--- src/rtl/data_mem_arbiter_if.sv ---
// data_mem_arbiter_if: requester bus for one data-memory client.
// Fields: req/we/size/addr/wdata from the requester; ack/rdata/err back to it.
// master = requester side, slave = arbiter side.
interface data_mem_arbiter_if #(
   parameter int ADDR_W = 64
);
   logic              req;
   logic              we;
   logic [1:0]        size;
   logic [ADDR_W-1:0] addr;
   logic [63:0]       wdata;
   logic              ack;
   logic [63:0]       rdata;
   logic              err;
   modport master (output req, we, size, addr, wdata, input ack, rdata, err);
   modport slave (input req, we, size, addr, wdata, output ack, rdata, err);
endinterface

--- src/rtl/data_mem_arbiter.sv ---
// data_mem_arbiter: round-robin arbiter sharing one 64-bit data memory between two requesters,
// with bounds checking and read-modify-write for byte/half/word stores.
// Ports: clk, reset (sync, active-low), m0/m1 requester buses (slave modport),
//        mem_addr/mem_wdata/mem_write/mem_read out to the memory, mem_rdata back from it.
module data_mem_arbiter #(
   parameter int MEM_BYTES = 64,
   parameter int ADDR_W    = 64
) (
   input  logic              clk,
   input  logic              reset,
   data_mem_arbiter_if.slave m0,
   data_mem_arbiter_if.slave m1,
   output logic [ADDR_W-1:0] mem_addr,
   output logic [63:0]       mem_wdata,
   output logic              mem_write,
   output logic              mem_read,
   input  logic [63:0]       mem_rdata
);
   typedef enum logic [2:0] {IDLE, READ, RMW_READ, WRITE, RESP} state_t;
   state_t            state, next;
   logic              owner, rr_last, we_q, err_q;
   logic [1:0]        size_q;
   logic [ADDR_W-1:0] addr_q;
   logic [63:0]       wdata_q, data_q, lane_mask;
   logic              any_req, gnt, sel_we, oob;
   logic [1:0]        sel_size;
   logic [ADDR_W-1:0] sel_addr;
   logic [63:0]       sel_wdata;
   logic [ADDR_W:0]   end_addr;
   logic              rd, wr, resp;

   // m0 wins unless only m1 requests, or both request and m0 went last
   always_comb begin
      any_req   = m0.req | m1.req;
      gnt       = (m0.req && (!m1.req || rr_last)) ? 1'b0 : 1'b1;
      sel_we    = gnt ? m1.we    : m0.we;
      sel_size  = gnt ? m1.size  : m0.size;
      sel_addr  = gnt ? m1.addr  : m0.addr;
      sel_wdata = gnt ? m1.wdata : m0.wdata;
      // one extra bit so addresses near the top cannot wrap into range
      end_addr  = {1'b0, sel_addr} + ((ADDR_W+1)'(1) << sel_size);
      oob       = end_addr > (ADDR_W+1)'(MEM_BYTES);
      lane_mask = size_q == 2'd0 ? 64'h0000_0000_0000_00FF :
                  size_q == 2'd1 ? 64'h0000_0000_0000_FFFF :
                  size_q == 2'd2 ? 64'h0000_0000_FFFF_FFFF : '1;
   end

   always_ff @(posedge clk) begin
      if (!reset) state <= IDLE;
      else        state <= next;
   end

   always_comb begin
      next = state;
      case (state)
         IDLE:     if (any_req) next = oob ? RESP : !sel_we ? READ : sel_size == 2'd3 ? WRITE : RMW_READ;
         READ:     next = RESP;
         RMW_READ: next = WRITE;
         WRITE:    next = RESP;
         default:  next = IDLE;
      endcase
   end

   always_ff @(posedge clk) begin
      if (!reset) begin
         owner   <= 1'b0;
         rr_last <= 1'b1;
         we_q    <= 1'b0;
         err_q   <= 1'b0;
         size_q  <= '0;
         addr_q  <= '0;
         wdata_q <= '0;
         data_q  <= '0;
      end else begin
         if (state == IDLE && any_req) begin
            owner   <= gnt;
            rr_last <= gnt;
            we_q    <= sel_we;
            size_q  <= sel_size;
            addr_q  <= sel_addr;
            wdata_q <= sel_wdata;
            err_q   <= oob;
            data_q  <= '0;
         end
         if (state == READ) data_q <= mem_rdata & lane_mask;
         // keep the untouched upper bytes, splice in the store data below them
         if (state == RMW_READ) data_q <= (mem_rdata & ~lane_mask) | (wdata_q & lane_mask);
      end
   end

   // reset gates the strobes immediately so an aborted WRITE never commits
   always_comb begin
      rd        = reset && (state == READ || state == RMW_READ);
      wr        = reset && state == WRITE;
      resp      = reset && state == RESP;
      mem_read  = rd;
      mem_write = wr;
      mem_addr  = (rd || wr) ? addr_q : '0;
      mem_wdata = wr ? (size_q == 2'd3 ? wdata_q : data_q) : '0;
      m0.ack    = resp && !owner;
      m0.err    = resp && !owner && err_q;
      m0.rdata  = (resp && !owner && !we_q) ? data_q : '0;
      m1.ack    = resp && owner;
      m1.err    = resp && owner && err_q;
      m1.rdata  = (resp && owner && !we_q) ? data_q : '0;
   end
endmodule

--- src/flat_wrapper.sv ---
// flat-port wrapper written by rule: the top's interface ports become plain ports
module data_mem_arbiter_flat 
#(
   parameter int MEM_BYTES = 64,
   parameter int ADDR_W    = 64
)
  (clk, reset, mem_addr, mem_wdata, mem_write, mem_read, mem_rdata, m0_req, m0_we, m0_size, m0_addr, m0_wdata, m0_ack, m0_rdata, m0_err, m1_req, m1_we, m1_size, m1_addr, m1_wdata, m1_ack, m1_rdata, m1_err);
  data_mem_arbiter_if #(.ADDR_W(ADDR_W)) m0_i ();
  data_mem_arbiter_if #(.ADDR_W(ADDR_W)) m1_i ();
  input  logic clk;
  input  logic reset;
  output logic [ADDR_W-1:0] mem_addr;
  output logic [63:0] mem_wdata;
  output logic mem_write;
  output logic mem_read;
  input  logic [63:0] mem_rdata;
  input wire logic [$bits(m0_i.req)-1:0] m0_req;
  input wire logic [$bits(m0_i.we)-1:0] m0_we;
  input wire logic [$bits(m0_i.size)-1:0] m0_size;
  input wire logic [$bits(m0_i.addr)-1:0] m0_addr;
  input wire logic [$bits(m0_i.wdata)-1:0] m0_wdata;
  output wire logic [$bits(m0_i.ack)-1:0] m0_ack;
  output wire logic [$bits(m0_i.rdata)-1:0] m0_rdata;
  output wire logic [$bits(m0_i.err)-1:0] m0_err;
  input wire logic [$bits(m1_i.req)-1:0] m1_req;
  input wire logic [$bits(m1_i.we)-1:0] m1_we;
  input wire logic [$bits(m1_i.size)-1:0] m1_size;
  input wire logic [$bits(m1_i.addr)-1:0] m1_addr;
  input wire logic [$bits(m1_i.wdata)-1:0] m1_wdata;
  output wire logic [$bits(m1_i.ack)-1:0] m1_ack;
  output wire logic [$bits(m1_i.rdata)-1:0] m1_rdata;
  output wire logic [$bits(m1_i.err)-1:0] m1_err;
  assign m0_i.req = m0_req;
  assign m0_i.we = m0_we;
  assign m0_i.size = m0_size;
  assign m0_i.addr = m0_addr;
  assign m0_i.wdata = m0_wdata;
  assign m0_ack = m0_i.ack;
  assign m0_rdata = m0_i.rdata;
  assign m0_err = m0_i.err;
  assign m1_i.req = m1_req;
  assign m1_i.we = m1_we;
  assign m1_i.size = m1_size;
  assign m1_i.addr = m1_addr;
  assign m1_i.wdata = m1_wdata;
  assign m1_ack = m1_i.ack;
  assign m1_rdata = m1_i.rdata;
  assign m1_err = m1_i.err;
  data_mem_arbiter #(.MEM_BYTES(MEM_BYTES), .ADDR_W(ADDR_W)) u_core (.clk(clk), .reset(reset), .m0(m0_i), .m1(m1_i), .mem_addr(mem_addr), .mem_wdata(mem_wdata), .mem_write(mem_write), .mem_read(mem_read), .mem_rdata(mem_rdata));
endmodule
--- config.mk ---
export PLATFORM = asap7
export DESIGN_NAME = data_mem_arbiter_flat
export DESIGN_NICKNAME = d
export VERILOG_FILES = /design/src/rtl/data_mem_arbiter_if.sv /design/src/rtl/data_mem_arbiter.sv /design/src/flat_wrapper.sv
export SDC_FILE = /design/constraint.sdc
export NUM_CORES = 1
export LEC_CHECK = 0
export ABC_AREA = 1
export BUFFER_PORTS_ARGS = -buffer_cell BUFx2_ASAP7_75t_R
export CORE_MARGIN = 1
export CORE_UTILIZATION = 54
export CORNER = BC
export DETAILED_ROUTE_END_ITERATION = 6
export GPL_TIMING_DRIVEN = 0
export PLACE_DENSITY = 0.94
export SLEW_MARGIN = 20
export SYNTH_ARGS = -nofsm -noshare
export SYNTH_HDL_FRONTEND = slang
export SYNTH_SLANG_ARGS = --single-unit
--- constraint.sdc ---
# times in ps, capacitances in fF
create_clock -name clk -period 430 [get_ports clk]
set_clock_uncertainty 10 [all_clocks]
set_input_delay 21.5 -clock clk [delete_from_list [all_inputs] [get_ports clk]]
set_output_delay 21.5 -clock clk [all_outputs]
set_load 5 [all_outputs]
==> run_results.csv, run 1 <==
group,metric,value,unit
flow_run,cap_violations,0,
clock_tree,ctsRootBufferMaster,"BUFx8",
power_and_ir_drop,p_leak,219,nW
power_and_ir_drop,p_comb_share,37.9,%
die,dieHeight,23.9,um
sta,hold_viol,1,
die,ios,592,
synth,synth_flop_cell,"DFFHQNx1",
sta,setup_viol_count_final,0,
sta,hold_ws,-0.192,ps
cells_and_area,utilization,73.1,%
sta,drv_slew,0,
placement,port_buffers,591,
synth,synth_cell_types,32,
sta,maxSlewHeadroom,78.8,%
synth,synth_top_cell_by_area,"DFFHQNx1",
synth,synth-compound-area-share,28.2,%
synth,synth_area_leaders,"DFFHQNx1 23%, NAND2x1 11%, AO21x1 9.3%",
die,num_rows,80,
placement,gp_congestion,0.645,
sta,worst_pin_slew,67.9,ps
die,die_area,571,sq um
clock_tree,clk_pin_slew,18,ps
clock_tree,cts.sinks,201,
critical_path,critPathTopFamily,"simple AND/OR/NAND/NOR gates",
hold_path,hold_class,"input pin to register",
cells_and_area,seqCellArea,58.6,sq um
global_route,global_route.overflow_total,0,
global_route,grt_pass1_vias,25500,
drt,routed_wl,9860,um
critical_path,cp_data_arrival_time,464,ps
global_route,grt_usage,19.7,%
sta,fin_crit,421,ps
clock_tree,tritoncts,"done",
critical_path,critPathRequiredTime,473,ps
synth,synth.avg_cell_area,0.104,sq um
power_and_ir_drop,switching_share,33.9,%
power_and_ir_drop,finalPower,2.28,mW
clock_tree,htreeDepth,1,
critical_path,crit_path_end_kind,"register",
critical_path,path_buf_inv,4,
power_and_ir_drop,power_switching,0.772,mW
synth,async_reset_ff_share,0,%
placement,place.detailed.instances,3232,
placement,dpl-instance-area,307,sq um
synth,ys_warn_count,1,
die,die_w,23.9,um
critical_path,worstSetupPathType,"register to register",
cells_and_area,instances_no_fill,3687,
drt,wire_per_inst,2.67,um
synth,ys_ff_latch,201,
cells_and_area,mostFrequentLayoutCells,"1174 x BUFx2, 443 x INVx1, 309 x NAND2x1",
drt,via_per_inst,7.64,
synth,synth_cells,2481,
status,violations,"hold timing",
sta,fmax,2380,MHz
cells_and_area,stdcell_area,344,sq um
synth,synth_xor_area_share,1.49,%
synth,netlist.area_leader.share,22.6,%
die,core-area,471,sq um
synth,yosysSeqAreaShare,22.6,%
synth,synth_area,259,sq um
cells_and_area,nets,3853,
drt,ant_nets,0,
clock_tree,clock_path_buffers,3,
critical_path,slowest_delay,50,ps
power_and_ir_drop,power_density,6620,nW/um^2
synth,synth_nets,2811,
critical_path,cp-start-kind,"register",
synth,synthSimpleGateAreaFrac,34.7,%
die,start_util,54.9,%
critical_path,cpMostUsedCell,"NAND2x1",
sta,finalCritPeriodShare,97.9,%
status,outcome,"finished with violations",
synth,synth_comb_area_leader,"simple AND/OR/NAND/NOR gates",
placement,dp_hpwl,7080,um
global_route,grt_max_degree,26,
power_and_ir_drop,clock_power_share,26.3,%
cells_and_area,nFillCells,1838,
power_and_ir_drop,ir_worst_vdd,0.00427,V
drt,first_pass_iters,4,
critical_path,cp_max_fo,10,
clock_tree,cts_inserted_buffers,13,
power_and_ir_drop,seq_power_share,35.8,%
cells_and_area,layout_commonest_cell,"BUFx2",
cells_and_area,multiInputGateArea,167,sq um
global_route,grt_pass1_wl,14100,um
drt,vias,28200,
critical_path,slowest_stage,"DFFHQNx2",
clock_tree,insertion_delay,62,ps
drt,first_iter_violations,651,
power_and_ir_drop,p_int,1.51,mW
drt,drc,0,
critical_path,path_cells,"NAND2x2 -> NAND2x2 -> BUFx6f -> BUFx6f -> OAI21x1 -> NAND2x1 -> NOR2x1 -> NAND2x1 -> NOR2x1 -> NAND2x1 -> INVx1 -> NAND2x1 -> OAI21x1 -> NAND2x1 -> INVx1 -> NAND2x1 -> NOR2x1 -> NAND2x1 -> NOR2x1 -> AND3x1 -> NOR2x1",
cells_and_area,syn_to_final_growth,33.0,%
cells_and_area,layout-drive-gt1-share,46.5,%
synth,synth_adder_area_share,0,%
cells_and_area,diodes,0,
[synth_stat cells, drive strengths merged (8+ instances only)]
master  instances
NOR2          215
BUF           178
AO21          276
AOI21          43
OAI21          74
XNOR2          10
NAND3          89
NOR3           17
NAND2         323
INV           446
OA211         107
AND3          149
AO32           50
OA21          140
AND4            8
XOR2           14
AND2          112
AO221          14
DFFHQN        201
[final cells by class]
cell class	instances	share of cell area, %
buffer	178	4.09
clock buffer	18	1.46
clock inverter	1	0.0932
inverter	446	5.68
multi-input combinational	1656	48.5
sequential	201	17.0
tap	160	1.36
timing repair buffer	1027	21.8
[flip-flops by register name, indices dropped and copies added, names as in the netlist]
signal	flops
u_core.addr_q	64
u_core.we_q	1
u_core.err_q	1
u_core.rr_last	1
u_core.size_q	2
u_core.data_q	64
u_core.owner	1
u_core.wdata_q	64
u_core.state	3
[timing repair]
action / 4_1_cts / 5_1_grt
setup buffers: 0 / 9
hold endpoints to repair: 188 / 3
resized for setup: 0 / 9
endpoints found under the setup margin: 0 / 4
hold buffers: 424 / 3
[power by group through the flow]
| stage | registers, mW | logic [mW] | clock network, mW |
|---|---|---|---|
| 2_1_floorplan | 0.833 | 0.562 | 0 |
| 3_3_place_gp | 0.836 | 0.710 | 0 |
| 5_1_grt | 0.819 | 0.884 | 0.612 |
| 3_5_place_dp | 0.837 | 0.717 | 0 |
| 6_report | 0.817 | 0.863 | 0.600 |
| 4_1_cts | 0.817 | 0.830 | 0.592 |
[cells by family (layout without fill, tap and decap cells)]
| logic type | count (synthesis) | in the layout |
|---|---|---|
| flops | 201 | 201 |
| compound gates | 707 | 707 |
| simple gates | 925 | 925 |
| buf+inv | 624 | 1670 |
| xor+xnor | 24 | 24 |
[layer usage]
| layer | GRT usage [%] | routed length (um) | vias up |
|---|---|---|---|
| M2 | 38.8 | 2640 | 14200 |
| M1 | - | - | 10100 |
| M6 | 0.0109 | 7 | 6 |
| M5 | 6.54 | 596 | 16 |
| M4 | 7.74 | 1800 | 521 |
| M3 | 42.7 | 4810 | 3252 |
| M7 | 0.139 | 10 | - |
[final timing paths]
check / slack (ps) / to / start / cells past startpoint
worst min register to register: 36 / u_core.addr_q[20]$_SDFFE_PN0P_ / u_core.addr_q[20]$_SDFFE_PN0P_ / 2
worst max-delay path: 9 / u_core.err_q$_SDFFE_PN0P_ / u_core.rr_last$_SDFFE_PN1P_ / 21
worst min-delay path: -0.2 / u_core.addr_q[48]$_SDFFE_PN0P_ / m1_addr[48] / 5
worst max register to register: 9 / u_core.err_q$_SDFFE_PN0P_ / u_core.rr_last$_SDFFE_PN1P_ / 21
[worst reg2reg max path, stage by stage (launching register included)]
cell      delay, ps
DFFHQNx2         50
NAND2x2          20
NAND2x2          26
BUFx6f           24
BUFx6f           21
OAI21x1          23
NAND2x1          25
NOR2x1           22
NAND2x1          18
NOR2x1           18
NAND2x1          15
INVx1            16
NAND2x1          20
OAI21x1          10
NAND2x1          15
INVx1            10
NAND2x1          11
NOR2x1           11
NAND2x1          10
NOR2x1           17
AND3x1           18
NOR2x1            7
[per-stage QoR]
stage          worst slack [ps]  setup TNS (ps)
6_report                   9.16               0
5_1_grt                   -2.20           -2.20
4_1_cts                    1.67               0
3_5_place_dp              -2.38           -2.38
3_3_place_gp               2.85               0
2_1_floorplan              49.5               0
(Power assumes the default switching activity.)
==> run 2, diff against run 1 <==
- CTS_CLUSTER_SIZE: default -> 10
- MAX_ROUTING_LAYER: default -> M5
==> run 2 against run 1 <==
  * The run ends with setup timing unresolved
  * Power is 14% higher
  * Flip-flop and latch count stayed put
  * Utilization is 4.3 points higher
  * Clock power increased by 37%
  * Setup slack worse by 16 ps
  * First-iteration DRC count up 29%
  * Critical endpoint unchanged
  * Clock-buffer cell count up 7
  * Routed wire length increased by 20%
  * Combinational power rose by 12%
==> run_results.csv, run 2 (synthesized netlist as in run 1, its figures left out) <==
group,metric,value,unit
critical_path,r2r_slack,-7,ps
critical_path,r2r_start,"u_core.rr_last$_SDFFE_PN1P_",
cells_and_area,nFillCells,1531,
hold_path,min_from,"mem_rdata[15]",
critical_path,slowest_stage,"DFFHQNx2",
clock_tree,cts_inserted_buffers,24,
power_and_ir_drop,p_int,1.72,mW
cells_and_area,layout_commonest_cell,"BUFx2",
clock_tree,htreeDepth,1,
hold_path,hold_class,"input pin to register",
die,dieHeight,23.9,um
critical_path,slowest_delay,49,ps
global_route,global_route.overflow_total,0,
drt,routed_wl,11900,um
clock_tree,clk_pin_slew,11,ps
status,outcome,"finished with violations",
power_and_ir_drop,power_density,7150,nW/um^2
placement,place_ws,-2.56,ps
sta,maxSlewHeadroom,78.8,%
sta,setup_viol_count_final,1,
cells_and_area,syn_to_final_growth,40.9,%
cells_and_area,seqCellArea,58.6,sq um
die,start_util,54.9,%
sta,fin_crit,437,ps
sta,hold_ws,1.63,ps
cells_and_area,diodes,0,
clock_tree,insertion_delay,73,ps
power_and_ir_drop,ir_worst_vdd,0.00555,V
drt,vias,31400,
critical_path,cp_max_fo,10,
critical_path,r2r_cells,22,
sta,drv_slew,0,
critical_path,critPathRequiredTime,482,ps
die,core-area,471,sq um
critical_path,cp_data_arrival_time,489,ps
power_and_ir_drop,seq_power_share,31.6,%
clock_tree,ctsRootBufferMaster,"BUFx8",
cells_and_area,multiInputGateArea,168,sq um
drt,via_per_inst,7.99,
clock_tree,cts.sinks,201,
placement,place.detailed.instances,3232,
critical_path,startpoint,"u_core.rr_last$_SDFFE_PN1P_",
placement,gp_congestion,0.730,
critical_path,crit_path_end_kind,"register",
power_and_ir_drop,power_switching,0.885,mW
global_route,grt_pass1_wl,16100,um
global_route,grt_max_degree,13,
critical_path,worstSetupPathType,"register to register",
die,num_rows,80,
cells_and_area,layout-drive-gt1-share,50.2,%
critical_path,worst_setup_path_endpoint,"u_core.err_q$_SDFFE_PN0P_",
cells_and_area,utilization,77.4,%
critical_path,path_cells,"NAND2x2 -> NAND2x2 -> BUFx6f -> BUFx6f -> NAND2x1 -> BUFx2 -> NAND2x1 -> NAND2x2 -> NOR2x1 -> NAND3x1 -> NOR2x1 -> NAND2x1 -> NOR2x1 -> NAND2x1 -> OAI21x1 -> INVx1 -> OAI21x1 -> NOR2x1 -> NAND2x1 -> NOR2x1 -> AND3x1 -> NOR2x1",
cells_and_area,nets,4095,
cells_and_area,instances_no_fill,3926,
hold_path,hold_path_depth,5,
clock_tree,clock_path_buffers,3,
drt,first_iter_violations,839,
drt,wire_per_inst,3.02,um
critical_path,cpMostUsedCell,"NOR2x1",
sta,hold_viol,0,
die,die_w,23.9,um
power_and_ir_drop,p_leak,233,nW
flow_run,cap_violations,0,
sta,fin_ws,-6.99,ps
cells_and_area,reg.largest.list,"u_core.addr_q x64, u_core.data_q x64, u_core.wdata_q x64",
critical_path,cp-start-kind,"register",
sta,worst_pin_slew,67.7,ps
drt,drc,0,
placement,port_buffers,591,
cells_and_area,stdcell_area,365,sq um
die,ios,592,
die,die_area,571,sq um
drt,first_pass_iters,5,
drt,ant_nets,0,
placement,dpl-instance-area,307,sq um
clock_tree,tritoncts,"done",
power_and_ir_drop,p_comb_share,37.0,%
status,violations,"setup timing",
sta,finalCritPeriodShare,102,%
placement,dp_hpwl,7080,um
power_and_ir_drop,finalPower,2.61,mW
critical_path,timing.rr.end,"u_core.err_q$_SDFFE_PN0P_",
power_and_ir_drop,switching_share,33.9,%
sta,tns,-6.99,ps
global_route,grt_pass1_vias,28300,
global_route,grt_usage,29.7,%
sta,fmax,2290,MHz
power_and_ir_drop,clock_power_share,31.4,%
cells_and_area,mostFrequentLayoutCells,"1403 x BUFx2, 442 x INVx1, 303 x NAND2x1",
## run 2: cell types whose count changed in the layout (fill, tap and decap cells not counted), sizes merged
cell / previous run / this run
BUF: 1223 / 1461
CKINVDC: 1 / 2
## run 2: worst max-delay path: cells and delay by family (launching register included)
kind / cells / cell delay [ps]
AOI/OAI and AO/OA: 2 / 21
buffers and inverters: 4 / 68
DFF: 1 / 49
and+or+nand+nor: 16 / 263
## run 2: metal layers
metal / vias to the layer above / track usage (%) / wire length, um
M5: 0 / 10.4 / 1110
M7: - / - / 0
M2: 15300 / 41.8 / 2840
M6: 0 / - / 0
M4: 968 / 9.79 / 2240
M3: 4455 / 49.0 / 5680
M1: 10600 / - / -
## run 2: how the worst min path moves through the flow
stage | endpoint
global placement | u_core.addr_q[20]$_SDFFE_PN0P_
finish | u_core.data_q[15]$_SDFFE_PN0P_
global route | u_core.data_q[2]$_SDFFE_PN0P_
detailed placement | u_core.addr_q[20]$_SDFFE_PN0P_
floorplan | u_core.we_q$_SDFFE_PN0P_
CTS | u_core.addr_q[5]$_SDFFE_PN0P_
## run 2: what timing repair did
item / in CTS / in global routing
gates resized for setup: 0 / 21
endpoints found under the hold margin: 197 / 3
endpoints found under the setup margin: 1 / 4
hold buffers: 653 / 3
setup buffers: 1 / 10
pin swaps: 1 / 14
## run 2: layout make-up
class	instances	area share (%)
multi-input combinational	1656	46.0
timing repair buffer	1258	25.2
sequential	201	16.1
inverter	446	5.37
buffer	178	3.86
clock buffer	25	2.01
tap	160	1.28
clock inverter	2	0.192
## run 2: power by group through the flow
stage,clock network [mW],logic (mW),registers (mW)
2_1_floorplan,0,0.562,0.833
3_3_place_gp,0,0.710,0.836
3_5_place_dp,0,0.717,0.837
4_1_cts,0.799,0.898,0.821
5_1_grt,0.833,0.977,0.826
6_report,0.819,0.964,0.825
==> run 3, diff against run 2 <==
- ABC_AREA: 1 -> default
- PLACE_DENSITY: 0.94 -> 0.95
==> run 3 against run 2 <==
  * The flow now finishes without violations
  * Via count is 0.93% higher
  * Final cell count is 10% lower
  * Sequential power is 3.3% higher
  * Synthesized cell count is 15% lower
  * Cell area is 7.4% lower
  * Non-clock buffer count is 12 higher
  * Clock power is 30% lower
  * Global-route usage is 0.99 points higher
  * First-iteration DRC count is 23% higher
  * Critical path type unchanged
  * Critical endpoint unchanged
  * Highest routed layer unchanged
==> run_results.csv, run 3 <==
group,metric,value,unit
synth,synth_nets,2429,
sta,fin_crit,418,ps
critical_path,critPathRequiredTime,489,ps
synth,synth_flop_cell,"DFFHQNx1",
die,num_rows,77,
cells_and_area,nets,3691,
global_route,grt_pass1_vias,27400,
sta,rsz0062_at_grt,"no",
sta,hold_viol,0,
die,die_area,528,sq um
cells_and_area,stdcell_area,337,sq um
global_route,grt_max_degree,13,
hold_path,hold_path_depth,6,
critical_path,critPathTopFamily,"simple AND/OR/NAND/NOR gates",
cells_and_area,diodes,0,
clock_tree,cts.sinks,201,
die,ios,592,
placement,dp_hpwl,7360,um
critical_path,cpMostUsedCell,"OR4x1",
critical_path,cp_data_arrival_time,477,ps
drt,drc,0,
sta,setup_viol_count_final,0,
clock_tree,ctsHoldBuffers,578,
cells_and_area,utilization,77.7,%
synth,yosysSeqAreaShare,24.7,%
global_route,busiest_layer,"M3",
global_route,grt_util_m2,44.8,%
drt,ant_nets,0,
critical_path,crit_cells,12,
drt,routed_wl,11600,um
cells_and_area,layout_commonest_cell,"BUFx2",
clock_tree,clock_path_buffers,3,
flow_run,cap_violations,0,
global_route,grt_usage,30.7,%
critical_path,path_cells,"AND2x4 -> BUFx6f -> OR4x1 -> AOI22x1 -> AND4x1 -> BUFx2 -> AND5x1 -> XOR2x2 -> OR5x1 -> OR4x1 -> OR4x1 -> OA211x2",
global_route,grt_use_m3,51.9,%
placement,port_buffers,589,
placement,dpl-instance-area,285,sq um
synth,synth_area_leaders,"DFFHQNx1 25%, OA211x2 12%, AND3x1 11%",
cells_and_area,mostFrequentLayoutCells,"1442 x BUFx2, 296 x AND3x1, 240 x NAND2x1",
synth,synth_top_cell_by_area,"DFFHQNx1",
drt,vias,31700,
clock_tree,insertion_delay,77,ps
drt,via_per_inst,8.98,
global_route,m4_usage,6.68,%
critical_path,slowest_delay,53,ps
clock_tree,clk_pin_slew,13,ps
synth,synth.avg_cell_area,0.113,sq um
placement,place_ws,27.2,ps
synth,netlist.area_leader.share,24.7,%
sta,fin_ws,12.4,ps
sta,tns,0,ps
clock_tree,tritoncts,"done",
placement,gp_congestion,0.836,
critical_path,slowest_stage,"DFFHQNx1",
synth,synth_cell_types,42,
synth,yosysMostFrequentCell,"AND3x1",
sta,worst_pin_slew,81.4,ps
synth,ys_ff_latch,201,
power_and_ir_drop,p_leak,223,nW
clock_tree,cts_setup_buffers,0,
synth,synth_area,238,sq um
synth,ys_warn_count,1,
power_and_ir_drop,power_density,6780,nW/um^2
critical_path,r2r_cells,12,
critical_path,worstSetupPathType,"register to register",
sta,finalCritPeriodShare,97.1,%
cells_and_area,syn_to_final_growth,42.0,%
clock_tree,htreeDepth,1,
drt,first_pass_iters,5,
critical_path,cp-start-kind,"register",
die,dieHeight,23.0,um
critical_path,cp_max_fo,10,
critical_path,crit_path_end_kind,"register",
clock_tree,cts_inserted_buffers,25,
sta,maxSlewHeadroom,74.6,%
hold_path,hold_class,"input pin to register",
synth,synth_cells,2099,
clock_tree,cts.repair.resized,0,
power_and_ir_drop,ir_worst_vdd,0.00351,V
sta,fmax,2390,MHz
synth,synth_commonest_cells,"296 x AND3x1, 240 x NAND2x1, 236 x OA211x2",
global_route,global_route.overflow_total,0,
drt,first_iter_violations,1032,
drt,wire_per_inst,3.30,um
die,core-area,434,sq um
die,start_util,54.7,%
synth,async_reset_ff_share,0,%
cells_and_area,layout-drive-gt1-share,58.2,%
cells_and_area,reg.largest.list,"u_core.addr_q x64, u_core.data_q x64, u_core.wdata_q x64",
global_route,grt_pass1_wl,15700,um
critical_path,path_buf_inv,2,
die,die_w,23.0,um
clock_tree,ctsRootBufferMaster,"BUFx4",
status,outcome,"complete, no violations",
sta,drv_slew,0,
[run 3: cell count changes after synthesis, moves of 61 or more]
cell     before  now
OAI21x1      74   10
AND3x1      149  296
NAND2x1     312  240
OA211x2     107  236
NOR2x1      209   74
NAND3x1      89   12
OA21x2      140   79
INVx1       443  150
AO21x1      276  179
[run 3: area by class of cell]
cell class                 instances  area (sq um)
tap                              154          4.49
clock buffer                      36          5.21
fill                            1408          97.0
timing repair buffer            1235          90.0
inverter                         151          6.63
clock inverter                     2         0.146
sequential                       201          58.6
buffer                           213          16.0
multi-input combinational       1534           156
[run 3: cells by family (layout without fill, tap and decap cells)]
| family | after synthesis | after routing | share of synthesized area, % |
|---|---|---|---|
| simple gates | 861 | 861 | 33.3 |
| xor+xnor | 43 | 43 | 2.90 |
| compound gates | 630 | 630 | 29.5 |
| buf+inv | 364 | 1637 | 9.53 |
| flops | 201 | 201 | 24.7 |
[run 3: metrics by stage]
stage / total power, mW / instances / hold slack (ps)
after floorplan: 1.35 / 2099 / 29.5
after global placement: 1.51 / 2842 / 33.4
after detailed placement: 1.52 / 2842 / 34.1
after CTS: 2.19 / 3458 / -14.2
after global routing: 2.31 / 3526 / -0.144
final: 2.29 / 3526 / 0.802
[run 3: metal layers]
layer / vias up / wire length (um)
M1: 10200 / -
M2: 15000 / 2720
M3: 5129 / 5600
M4: 1353 / 2120
M5: 0 / 1200
M6: 0 / 0
M7: - / 0
[run 3: tightest hold or removal path, cell delays in order]
cell	delay, ps
BUFx2	11
BUFx2	13
BUFx2	12
AO32x1	13
BUFx2	13
OA21x2	17
[run 3: worst paths after layout]
| check | start | endpoint | slack, ps |
|---|---|---|---|
| hold reg to reg | u_core.owner$_SDFFE_PN0P_ | u_core.owner$_SDFFE_PN0P_ | 35 |
| setup / recovery | u_core.rr_last$_SDFFE_PN1P_ | u_core.err_q$_SDFFE_PN0P_ | 12 |
| hold / removal | mem_rdata[33] | u_core.data_q[33]$_SDFFE_PN0P_ | 0.8 |
| setup reg to reg | u_core.rr_last$_SDFFE_PN1P_ | u_core.err_q$_SDFFE_PN0P_ | 12 |
[run 3: report_power, final]
| part | switching, mW | internal [mW] | leakage, nW |
|---|---|---|---|
| logic | 0.430 | 0.431 | 186 |
| registers | 0.0620 | 0.790 | 32.4 |
| clock network | 0.274 | 0.301 | 4.42 |
| total | 0.766 | 1.52 | 223 |
